<file path="src/rtl/w_fetch.sv">
// rtl/w_fetch.sv - weight-fetch stage: sequential mem_w reads streamed out through a credit-checked skid FIFO
// Optional feature macro W_FETCH_BYTE_REV_EN: reverse the byte lanes of each word on FIFO push.
module w_fetch #(
   parameter int WIDTH      = 64,
   parameter int ADDR_W     = 32,
   parameter int LEN_W      = 16,
   parameter int FIFO_DEPTH = 2
) (
   input  logic              clk,
   input  logic              rst,
   input  logic              start,
   input  logic [ADDR_W-1:0] base_addr,
   input  logic [LEN_W-1:0]  num_words,
   output logic              busy,
   output logic              done,
   output logic              mem_write_en,
   output logic [ADDR_W-1:0] mem_addr,
   input  logic [WIDTH-1:0]  mem_data_out,
   output logic              w_valid,
   input  logic              w_ready,
   output logic [WIDTH-1:0]  w_data,
   output logic              w_last
);

   localparam int PTR_W = (FIFO_DEPTH > 1) ? $clog2(FIFO_DEPTH) : 1;
   localparam int CNT_W = $clog2(FIFO_DEPTH + 1);

   typedef enum logic [1:0] {S_IDLE, S_FETCH, S_DRAIN, S_DONE} state_t;

   state_t            state_q;
   logic              busy_q, done_q;
   logic [ADDR_W-1:0] addr_q, last_addr_q;
   logic [LEN_W-1:0]  remaining_q;
   logic              inflight_q, inflight_last_q;
   logic [WIDTH-1:0]  fifo_data_q [FIFO_DEPTH];
   logic              fifo_last_q [FIFO_DEPTH];
   logic [PTR_W-1:0]  rd_ptr_q, wr_ptr_q;
   logic [CNT_W-1:0]  occ_q, occ_d, credit;

   logic              pop, push, issue, issue_ok;
   logic [LEN_W-1:0]  issue_rem;
   logic [ADDR_W-1:0] issue_addr;
   logic [WIDTH-1:0]  push_data;

   function automatic logic [PTR_W-1:0] ptr_inc(input logic [PTR_W-1:0] p);
      return (p == PTR_W'(FIFO_DEPTH - 1)) ? '0 : p + 1'b1;
   endfunction

   // The first read goes out in the start cycle itself so the word reaches the FIFO two cycles later.
   assign issue_ok   = ((state_q == S_IDLE) && start) || (state_q == S_FETCH);
   assign issue_rem  = (state_q == S_IDLE) ? num_words : remaining_q;
   assign issue_addr = (state_q == S_IDLE) ? base_addr : addr_q;

   assign pop    = (occ_q != '0) && w_ready;
   assign push   = inflight_q;
   assign credit = occ_q + CNT_W'(inflight_q) - CNT_W'(pop);
   assign issue  = issue_ok && (issue_rem != '0) && (credit < CNT_W'(FIFO_DEPTH));
   assign occ_d  = occ_q + CNT_W'(push) - CNT_W'(pop);

`ifdef W_FETCH_BYTE_REV_EN
   always_comb begin
      push_data = '0;
      for (int b = 0; b < WIDTH / 8; b++)
         push_data[8*b +: 8] = mem_data_out[WIDTH-8-8*b +: 8];
   end
`else
   assign push_data = mem_data_out;
`endif

   assign mem_write_en = 1'b0;
   assign mem_addr     = issue ? issue_addr : last_addr_q;
   assign busy         = busy_q;
   assign done         = done_q;
   assign w_valid      = (occ_q != '0);
   assign w_data       = fifo_data_q[rd_ptr_q];
   assign w_last       = fifo_last_q[rd_ptr_q] && w_valid;

   always_ff @(posedge clk) begin
      if (rst) begin
         state_q         <= S_IDLE;
         busy_q          <= 1'b0;
         done_q          <= 1'b0;
         addr_q          <= '0;
         last_addr_q     <= '0;
         remaining_q     <= '0;
         inflight_q      <= 1'b0;
         inflight_last_q <= 1'b0;
         rd_ptr_q        <= '0;
         wr_ptr_q        <= '0;
         occ_q           <= '0;
         for (int i = 0; i < FIFO_DEPTH; i++) begin
            fifo_data_q[i] <= '0;
            fifo_last_q[i] <= 1'b0;
         end
      end else begin
         inflight_q      <= issue;
         inflight_last_q <= issue && (issue_rem == LEN_W'(1));
         occ_q           <= occ_d;
         if (push) begin
            fifo_data_q[wr_ptr_q] <= push_data;
            fifo_last_q[wr_ptr_q] <= inflight_last_q;
            wr_ptr_q              <= ptr_inc(wr_ptr_q);
         end
         if (pop)
            rd_ptr_q <= ptr_inc(rd_ptr_q);
         if (issue) begin
            last_addr_q <= issue_addr;
            addr_q      <= issue_addr + 1'b1;
            remaining_q <= issue_rem - 1'b1;
         end
         done_q <= 1'b0;
         case (state_q)
            S_IDLE: begin
               if (start) begin
                  if (num_words == '0) begin
                     state_q <= S_DONE;
                     done_q  <= 1'b1;
                  end else begin
                     state_q <= S_FETCH;
                     busy_q  <= 1'b1;
                  end
               end
            end
            S_FETCH: begin
               if ((remaining_q == '0) || (issue && (remaining_q == LEN_W'(1))))
                  state_q <= S_DRAIN;
            end
            S_DRAIN: begin
               // occ_d already counts the in-flight word, so zero means nothing is left anywhere.
               if (occ_d == '0) begin
                  state_q <= S_DONE;
                  busy_q  <= 1'b0;
                  done_q  <= 1'b1;
               end
            end
            default: state_q <= S_IDLE;
         endcase
      end
   end

endmodule

</file>
<file path="config.mk">
export PLATFORM = ihp-sg13g2
export DESIGN_NAME = w_fetch
export DESIGN_NICKNAME = d
export VERILOG_FILES = /design/src/rtl/w_fetch.sv
export SDC_FILE = /design/constraint.sdc
export NUM_CORES = 1
export LEC_CHECK = 0
export ABC_AREA = 1
export BUFFER_PORTS_ARGS = -buffer_cell sg13g2_buf_4
export CAP_MARGIN = 10
export CORE_ASPECT_RATIO = 0.7
export CORE_MARGIN = 25
export CORE_UTILIZATION = 50
export CTS_CLUSTER_SIZE = 8
export DETAILED_ROUTE_END_ITERATION = 8
export PLACE_DENSITY = 0.84
export SKIP_CTS_REPAIR_TIMING = 1
export SLEW_MARGIN = 20
export SYNTH_ARGS = -nofsm -noshare
export SYNTH_HDL_FRONTEND = slang
export SYNTH_SLANG_ARGS = --single-unit
export TNS_END_PERCENT = 50
</file>
<file path="constraint.sdc">
create_clock -name clk -period 4.1 [get_ports clk]
set_clock_uncertainty 0.15 [all_clocks]
set_input_delay 0.41 -clock clk [delete_from_list [all_inputs] [get_ports clk]]
set_output_delay 0.41 -clock clk [all_outputs]
set_load 0.02 [all_outputs]
</file>
# Word-level counts from Yosys, hierarchy flattened
# Memories as Yosys holds them, arrays and structs flattened. A register that Yosys moved wholly into a read port is not among the register bits.
# Index checks and enable logic that the tools add are counted.
# totals
register_bits	90
latch_bits	0
ram_bits	130
mem_bits_ro	0
inputBits	116
out_inout_bits	101
elab_cells	81
n_memories	2
# memory_table
name	depth	width	read_ports	rd_clocked_by_memory_dff	wr	line	source
fifo_data_q	2	64	1	1	2	35	logic [WIDTH-1:0] fifo_data_q [FIFO_DEPTH];
fifo_last_q	2	1	1	1	2	36	logic fifo_last_q [FIFO_DEPTH];
# classes
addsub	6
n_mul	0
div	0
magnitude_cmp	1
eq_ne	8
n_shift	0
muxes	33
bitwise	0
reduce_logical	20
# op_table
cell	count
32-bit two-way mux	2
64-bit two-way mux	1
64-bit OR reduction	1
32-bit by 1-bit adder with 32-bit output (second input constant)	1
16-bit by 1-bit == test with 1-bit output (second input constant)	2
16-bit logical NOT	2
1-bit two-way mux	22
16-bit two-way mux	1
16-bit nonzero test	1
16-bit by 1-bit subtractor with 16-bit output (second input constant)	1
2-bit two-way mux	4
1-bit logical AND	7
2-bit != test (second input constant)	3
2-bit case mux with 3 select lines	1
2-bit logical NOT	2
1-bit case mux with 2 select lines	2
4-bit AND reduction	1
2-bit nonzero test	2
3-bit AND reduction	1
1-bit adder (second input constant)	2
2-bit by 1-bit adder with 2-bit output	1
2-bit by 1-bit == test with 1-bit output (second input constant)	1
2-bit == test (second input constant)	1
1-bit logical OR	2
4 further kinds	4

# Longest topological paths before layout
# Gate-level depths: netlist of the first run.
# logic_depth
word_depth	9
depth_mapped	21
ltp_nobuf	20

# Worst setup path before layout of the first run
# No wires, ideal clock.
# synth_timing
path_type	input -> register
from	in base_addr[1]
to	reg addr_q[31]
setup_ns	0.123
arrival_ns	2.817
required_ns	3.827
path_slack_ns	1.010
path_stages	20
n_path_buf	1
path_cell_list	inv_1 > nor3_1 > nor2_2 > nor2_2 > nand4_1 > nor3_2 > nand4_1 > nor3_2 > nand4_1 > nor3_2 > nand4_1 > nor3_2 > nand4_1 > buf_4 > nor3_2 > nand2_2 > nor2b_2 > nor2b_1 > nor3_2 > nor2_2
# synth_via
elab_chain_cells	2
# synth_rtl
item	line	source
start: declaration	12	input logic [ADDR_W-1:0] base_addr,
32-bit two-way mux	52	assign issue_addr = (state_q == S_IDLE) ? base_addr : addr_q;
32-bit by 1-bit adder with 32-bit output	108	addr_q <= issue_addr + 1'b1;
end signal: assignment	108	
end: declaration	32	logic [ADDR_W-1:0] addr_q, last_addr_q;
# Every way passes these cells.
# A chain may end at the register's enable or synchronous reset.

# Worst setup path in the final report of the first run
# layout_timing
from	reg state_q[0]
to	reg addr_q[31]
# layout_via
elab_chain_cells	5
elab_cells_between_ends	10
classes_between	1 x add/sub; 1 x eq/ne; 2 x mux; 6 x reduce/logical
# layout_rtl
item	line	source
start: declaration	30	state_t state_q;
start signal: assignment	80	state_q <= S_IDLE;
start signal: assignment	116	state_q <= S_DONE;
start signal: assignment	119	state_q <= S_FETCH;
parallel branches: the longest is 5 deep, another holds 32-bit by 1-bit adder with 32-bit output	-	
# Parallel ways; which one is timed is not known.

==> results, run 1 <==
- The predominant post-synthesis flop cell is dfrbpq_1.
- Counting cells, the worst reg-to-reg path comes to 22.
- The endpoint of the worst-slack reg-to-reg timing path is addr_q[31]$_SDFFE_PP0P_.
- The total wire length is 44.2 mm.
- The portion of the clock cycle consumed by the worst path in the final layout is 0.919.
- The start point of the worst hold path is mem_data_out[45].
- Detailed routing placed a total of 20.0 mm of wire on Metal3.
- After the last flow step, the layout net total stands at 1988.
- Measured against its own limit, the worst slew margin works out to 0.868.
- The hold violation total from the final report is 0.
- The number of max-capacitance violations reported is 0.
- For this design, the slowest cell found on the critical path is nand4_1.
- 217 I/O pins were placed.
- The growth of design area from synthesis to finish is 31.1%.
- The routed design uses 1.14 mm of Metal4 wire.
- The worst register-to-register path begins at state_q[0]$_SDFFE_PP0P_.
- The clock sink count is 221.
- The initial utilization of the core area, before any placement, comes to 0.507.
- The worst setup path is of the flop to flop kind.
- The worst register-to-register path has a setup slack of 330 ps.
- The H-tree was split into 2 levels.
- The die area is 63200 um^2.
- The most frequent cell on the critical path is nor3_2.
- The flow ran to the end, and the final reports show no timing, DRC or antenna violations.
- Clock tree synthesis inserted a total of 33 buffers.
- The standby leakage power is 1010 nW.
- The number of placed instances, taps included, is 1832.
- The routability congestion estimate is 0.555.
- The path with the worst hold slack has its endpoint at fifo_data_q[0][45]$_SDFFCE_PN0P_.
- The via density per instance is 5.29.
- In this run the power density over the cells is 263 nW/um^2.
- Summing all placed instances gives a cell area of 24900 um^2.
- The clock tree from TritonCTS is built.
- The worst-margin pin slew is 332 ps.
- The count of buffers added on input and output ports is 215.
- The fraction of the yosys area taken by sequential cells is 0.538.
- After the first detailed-routing iteration, the DRC count stood at 466.
- The number of distinct library cells after synthesis is 34.
- The worst hold slack across all endpoints is 128 ps.
- Counting the fill cells in the layout gives 1930.
- The critical path's top delay family is simple AND/OR/NAND/NOR gates.
- In this run the core area contains 44 standard-cell rows.
- The tree is rooted in a buf_8.
- Setup violations remaining at the end of the flow were counted as 0.
- The critical path runs through a total of 22 cells.
- The worst endpoint required time is 4130 ps.
- The design received a total of 0 well taps at floorplan.
- At the placement stage, the worst setup path has a slack of 147 ps.
- The number of pins exceeding their max-slew limit in the final report was 0.
- In this run the deepest clock path goes through 3 buffers.
- After detailed routing, the average wire length per cell comes to 23.6 um.
- Once routing completed, OpenROAD measured the worst setup slack at 334 ps.
- The total inserted antenna cells is 0.
- For this run, design rule violations remaining after detail routing come to 0.
- Before antenna repair, the detailed router went through 4 iterations.
- The total of flip-flops plus latches after synthesis is 221.
- The biggest cell delay along the critical path is 290 ps.
- The maximum clock frequency is 266 MHz.
- The kind of start point of the critical path is a flop.
- The path class of the lowest-slack min-delay path is input port to flop.
- The fraction of layout cells with a size suffix above 1 is 0.149.
- The via count of the first global-routing pass is 10100.
- For this run, the number of standard cells in the final layout without fillers is 1871.
- The total routing usage reported by global routing is 0.0889.
- For the final routed database, the setup TNS stands at 0 ps.
- The number of max-fanout violations in the final report came to 0.
- The cell count after synthesis is 1373.
- The final core utilization is 0.664.
- The detailed placement HPWL is 35.6 mm.
- The worst path needs 3770 ps of the cycle, external delays included.
- The average footprint of a synthesized cell is 14.7 um^2.
- The number of nets still failing antenna checks after routing is 0.
- The total global routing overflow is 0.
- The total power of the final layout is 6.93 mW.
- From left edge to right edge, the die measures 290 um.
- In this run the worst path has a maximum fanout of 7.
- In this run the standard cell core region covers 39800 um^2.
- The vertical die dimension is 218 um.
- The wire length of the first global-routing pass is 67.9 mm.
- For this run, the number of Yosys warnings is 1.
- The worst-case IR drop observed on VDD is 0.00429 V.
- The overall via count from detail_route is 9903.
- For this block, wires on Metal2 add up to 23.0 mm.
- After routing the design area is 26400 um^2.
- The synthesized area is 20100 um^2.
- The total buffers and inverters traversed by the critical path is 4.
- The largest net degree at the start of global routing is 9.
- After clock tree synthesis, the clock-pin slew on the worst setup and hold paths is 30 ps.
- The clock latency of the later-clocked register in the worst-skew pair is 300 ps.
- The hold path depth is 3.
- Traced cell by cell, the critical path runs through nor2_2, buf_1, buf_1, nand2_2, nand2b_2, nand4_1, nor3_2, nand4_1, nor3_2, nand4_1, nor3_2, nand4_1, buf_2, nor3_2, nand4_1, buf_2, nor3_2, nand2_2, nor2b_2, nor2b_1, nor3_2, nor2_2.
- The arrival time at the worst endpoint is 3800 ps.
- The initial antenna violation count was 0.
- The kind of capture point of the worst setup path is a flop.
## layout make-up
class                           instances  area, um^2  area share
Sequential cell                       221       10800       0.410
Multi-Input combinational cell        843        7390       0.280
Timing Repair Buffer                  328        3950       0.150
Tie cell                              222        1610      0.0610
Clock buffer                           34        1410      0.0535
Inverter                              223        1220      0.0460
## flip-flops by register name, indices dropped and copies added, names as in the netlist, named ones only
register	count
busy	1
occ_q	2
rd_ptr_q	1
fifo_last_q	2
done	1
last_addr_q	32
state_q	2
addr_q	32
remaining_q	16
inflight_q	1
inflight_last_q	1
fifo_data_q	128
wr_ptr_q	1
## worst max-delay path by stage
| stage | from | end | slack, ps |
|---|---|---|---|
| floorplan | base_addr[1] | addr_q[31]$_SDFFE_PP0P_ | 1010 |
| CTS | state_q[0]$_SDFFE_PP0P_ | addr_q[31]$_SDFFE_PP0P_ | 130 |
| global route | state_q[0]$_SDFFE_PP0P_ | addr_q[31]$_SDFFE_PP0P_ | -30 |
| detailed placement | state_q[0]$_SDFFE_PP0P_ | addr_q[31]$_SDFFE_PP0P_ | 150 |
| global placement | base_addr[1] | addr_q[31]$_SDFFE_PP0P_ | 360 |
| finish | state_q[0]$_SDFFE_PP0P_ | addr_q[31]$_SDFFE_PP0P_ | 330 |
## worst reg2reg max path, stage delays in order (launching register included)
cell and delay, ps:
dfrbpq_1 210, nor2_2 130, buf_1 190, buf_1 180
nand2_2 70, nand2b_2 60, nand4_1 260, nor3_2 200
nand4_1 300, nor3_2 180, nand4_1 280, nor3_2 240
nand4_1 170, buf_2 140, nor3_2 130, nand4_1 140
buf_2 130, nor3_2 150, nand2_2 80, nor2b_2 80
nor2b_1 60, nor3_2 100, nor2_2 40
## cell usage after synthesis (4+ instances only)
master    number  area [um^2]
nor2_1        99          719
nand2b_1      21          191
o21ai_1      258         2340
xnor2_1       24          348
nor4_1         6         65.3
inv_1        222         1210
xor2_1         5         72.6
nand4_1        9         98.0
buf_1         76          552
dfrbpq_1     221        10800
nor2b_1       25          227
a21oi_1      112         1020
nor2_2         6         65.3
nand2_1      237         1720
nor3_2         6         98.0
nand3_1        4         36.3
nor3_1         8         72.6
buf_8          4         94.3
## cell usage in the layout, fill, tap and decap left out, drive strengths merged
cell,n
nand2b,24
o21ai,258
a21oi,112
nand3,4
and3,1
nor3,14
a22oi,3
xnor2,24
mux2,3
and4,1
nor2b,27
nand2,240
tielo,1
tiehi,221
nand4,9
a221oi,2
nor4,7
buf,362
dfrbpq,221
and2,1
nor2,105
a21o,3
inv,223
xor2,5
## logic make-up after synthesis
| group | count (synthesis) | share of synthesized area |
|---|---|---|
| simple gates | 433 | 0.171 |
| compound gates | 378 | 0.172 |
| buf+inv | 307 | 0.0951 |
| flops | 221 | 0.538 |
| xor+xnor | 29 | 0.0209 |
| mux | 3 | 0.00270 |
| other cells | 2 | 0.000721 |
## where the power goes
| group | switching, mW | internal (mW) |
|---|---|---|
| combinational | 1.03 | 0.662 |
| clock | 0.610 | 1.09 |
| sequential | 0.105 | 3.43 |
| total | 1.74 | 5.19 |
## routing by layer
metal | up-vias | global-route usage | part of all wire
Metal1 | 5287 | - | -
Metal2 | 4396 | 0.215 | 0.52
Metal3 | 220 | 0.147 | 0.45
Metal4 | 0 | 0.000810 | 0.026
Metal5 | - | 0 | 0
(Power assumes the default switching activity.)
==> run 2: changes to the inputs <==
--- a/config.mk
+++ b/config.mk
@@ -12,6 +12,6 @@
 export CORE_MARGIN = 25
-export CORE_UTILIZATION = 50
+export CORE_UTILIZATION = 30
 export CTS_CLUSTER_SIZE = 8
 export DETAILED_ROUTE_END_ITERATION = 8
-export PLACE_DENSITY = 0.84
+export PLACE_DENSITY = 0.58
 export SKIP_CTS_REPAIR_TIMING = 1
==> constraint.sdc (replaced) <==
create_clock -name clk -period 3.5 [get_ports clk]
set_clock_uncertainty 0.15 [all_clocks]
set_input_delay 0.35 -clock clk [delete_from_list [all_inputs] [get_ports clk]]
set_output_delay 0.35 -clock clk [all_outputs]
set_load 0.005 [all_outputs]
==> run 2 against run 1 <==
Sequential share of layout area fell by 0.36 points. Core utilization fell by 26 points. Cell area grew 0.89%. Flip-flop and latch count is the same. Register-to-register slack worse by 50 ps. Non-clock buffer count rose by 13. Sequential power increased by 17%. Clock power increased by 27%. Cell count up 0.69%.
==> results, run 2 (synthesis gave the netlist of run 1 again) <==
- The total global routing overflow is 0 (unchanged).
- The worst voltage drop across the vdd grid is 0.0101 V (+140%).
- The largest net degree at the start of global routing is 9 (unchanged).
- The worst-margin pin slew was 504 ps (+172 ps).
- The first-pass detailed-route iteration total came to 6 (+2).
- The number of max-capacitance violations reported is 0 (unchanged).
- The flip-flop count of the largest register after layout came to 128 (unchanged).
- The total DRC errors in the routed layout came to 0 (unchanged).
- The clock sink count is 221 (unchanged).
- The initial antenna violation count was 0 (unchanged).
- The core outline area is 65400 um^2 (+65%).
- The register bank with the most flops is fifo_data_q.
- The number of buffers created by CTS came to 33 (unchanged).
- The instance count after placement with tap cells included is 1846 (+0.76%).
- The number of pins exceeding their max-slew limit in the final report is 0 (unchanged).
- The portion of the clock cycle consumed by the worst path in the final layout is 0.928.
- The arrival time at the worst endpoint was 2750 ps (-1050 ps).
- The I/O pin count came to 217 (unchanged).
- The total setup violations reported at the end of the flow came to 0 (unchanged).
- The routability congestion estimate is 0.532 (-4.1%).
- The clock latency of the later-clocked register in the worst-skew pair was 250 ps (-50 ps).
- The Metal2 routed wirelength after detailed routing came to 22.4 mm (-2.7%).
- The capture point of the worst path is mem_addr[20].
- The total wire length was 46.6 mm (+5.5%).
- The worst endpoint required time came to 3000 ps (-1130 ps).
- TritonCTS built the clock tree.
- The kind of capture point of the worst setup path is a primary output.
- The initial core utilization is 0.308 (-0.199).
- The number of cells traversed by the worst register-to-register path is 20 (-9.1%).
- The min-delay analysis places its worst path in the category input port to flop.
- The die area was 95900 um^2 (+52%).
- The x dimension of the die is 360 um (+24%).
- The count of buffers from port buffering is 215 (unchanged).
- The library cells used most frequently in the layout, excluding fill and tap cells, are o21ai_1, nand2_1, inv_1.
- From synthesis to final layout, the design area changed by 32.3%.
- The Metal3 wire length is 23.7 mm (+18%).
- STA classifies the critical path startpoint as a flop.
- The largest registers in the layout are fifo_data_q x128, addr_q x32, last_addr_q x32.
- The net count reported at finish is 2001 (+0.65%).
- The detailed placement HPWL is 38.2 mm (+7.4%).
- The number of max-fanout violations in the final report is 0 (unchanged).
- The minimum setup slack among reg-to-reg paths came to 280 ps (-50 ps).
- Tracing the worst setup path back leads to its startpoint at state_q[0]$_SDFFE_PP0P_.
- The kind of critical path is flop to primary output.
- The worst register-to-register path ends at addr_q[31]$_SDFFE_PP0P_.
- The hold violation total from the final report is 0 (unchanged).
- The via count of the first global-routing pass is 10500 (+3.6%).
- The via density per instance is 5.06 (-4.3%).
- The inserted tap cell count is 0 (unchanged).
- The power per standard cell area is 306 nW/um^2 (+17%).
- The final cell count without fillers is 1884 (+0.69%).
- The H-tree depth reported by CTS is 2 (unchanged).
- The number of placement rows is 56 (+27%).
- The remaining max-slew budget at the tightest pin is 0.799 (-0.0687).
- The CTS clock-pin slew for the worst setup and hold paths is 30 ps (about the same).
- Setup repair after global routing could not meet its margin everywhere.
- The standby leakage power is 2570 nW (+150%).
- The vertical die dimension came to 267 um (+22%).
- The fraction of layout cells with a size suffix above 1 is 0.152 (+0.00322).
- The overall via count from detail_route came to 9541 (-3.7%).
- The largest fanout on the critical path is 8 (+1).
- The routed length on Metal4 is 501 um (-56%).
- The routed length per instance is 24.7 um (+4.7%).
- The total routing usage reported by global routing is 0.0624 (-0.0264).
- The run finished with clean final reports.
- The most common library cell in the layout ignoring fill and taps is o21ai_1.
- The number of nets still failing antenna checks after routing is 0 (unchanged).
- The starting DRC count in detailed routing is 432 (-7.3%).
- The tree is rooted in a buf_16.
- The final critical-path required period is 3250 ps.
- The maximum buffer depth of the clock tree was 3 (unchanged).
- The count of filler cells inserted in the layout is 4094 (+110%).
- The wire length of the first global-routing pass is 71.0 mm (+4.6%).
- The total power of the final layout is 8.15 mW (+18%).
- The worst flop-to-flop path startpoint is state_q[0]$_SDFFE_PP0P_.
- Timing would allow up to 308 MHz.
- The total inserted antenna cells is 0 (unchanged).
run 2: changes by cell type in the layout (fill, tap and decap cells not counted), sizes merged:
| cell | delta |
|---|---|
| buf | +13 |
run 2: power breakdown:
| group | switching [mW] | internal [mW] |
|---|---|---|
| combinational | 1.05 | 0.797 |
| sequential | 0.123 | 4.02 |
| clock | 0.765 | 1.39 |
run 2: final cells by class:
cell class | count | area (um^2) | share of cell area
clock buffer | 34 | 1520 | 0.0571
inverter | 223 | 1220 | 0.0456
multi-input combinational | 843 | 7390 | 0.277
sequential | 221 | 10800 | 0.406
tie | 222 | 1610 | 0.0605
timing repair buffer | 341 | 4080 | 0.153
run 2: routing by layer:
metal   vias up  GRT usage  share of wire
Metal2     4136      0.132           0.48
Metal3       93      0.117           0.51
Metal5        -          0        0.00015
Metal4        2   0.000693          0.011
Metal1     5310          -              -
run 2: how the worst min path moves through the flow:
stage                                       endpoint  slack (ps)             startpoint  cells after the start
detailed placement                              flop         130  rd_ptr_q$_SDFFE_PP0P_                      1
CTS                 fifo_data_q[0][47]$_SDFFCE_PN0P_          70       mem_data_out[47]                      3
floorplan                                       flop         110  rd_ptr_q$_SDFFE_PP0P_                      1
global placement               rd_ptr_q$_SDFFE_PP0P_         120  rd_ptr_q$_SDFFE_PP0P_                      1
global route        fifo_data_q[0][49]$_SDFFCE_PN0P_          80       mem_data_out[49]                      3
finish               fifo_data_q[0][2]$_SDFFCE_PN0P_         110        mem_data_out[2]                      3
run 2: worst max-delay path, stage by stage, from the launching register on:
cell and delay [ps]:
dfrbpq_1 210, nor2_2 130, buf_2 140, buf_2 130, buf_1 150, buf_2 150, buf_2 130, mux2_1 190
nor4_1 140, nand4_1 180, nor2_2 140, nand2_1 70, nand2_1 70, buf_2 140, buf_2 150, buf_1 130
a21oi_1 100, inv_1 50, buf_4 90
run 2: metrics by stage:
step / area (um^2) / hold WS, ps / TNS [ps] / util / setup slack [ps]
after floorplan: 21700 / 113 / 0 / - / 470
after global placement: 25100 / 123 / 0 / 0.383 / 308
after detailed placement: 25100 / 128 / 0 / 0.383 / 154
after CTS: 26600 / 70.1 / -116 / 0.406 / -25.1
after global routing: 26600 / 78.7 / -75.8 / 0.407 / -22.9
final: 26600 / 114 / 0 / 0.407 / 251
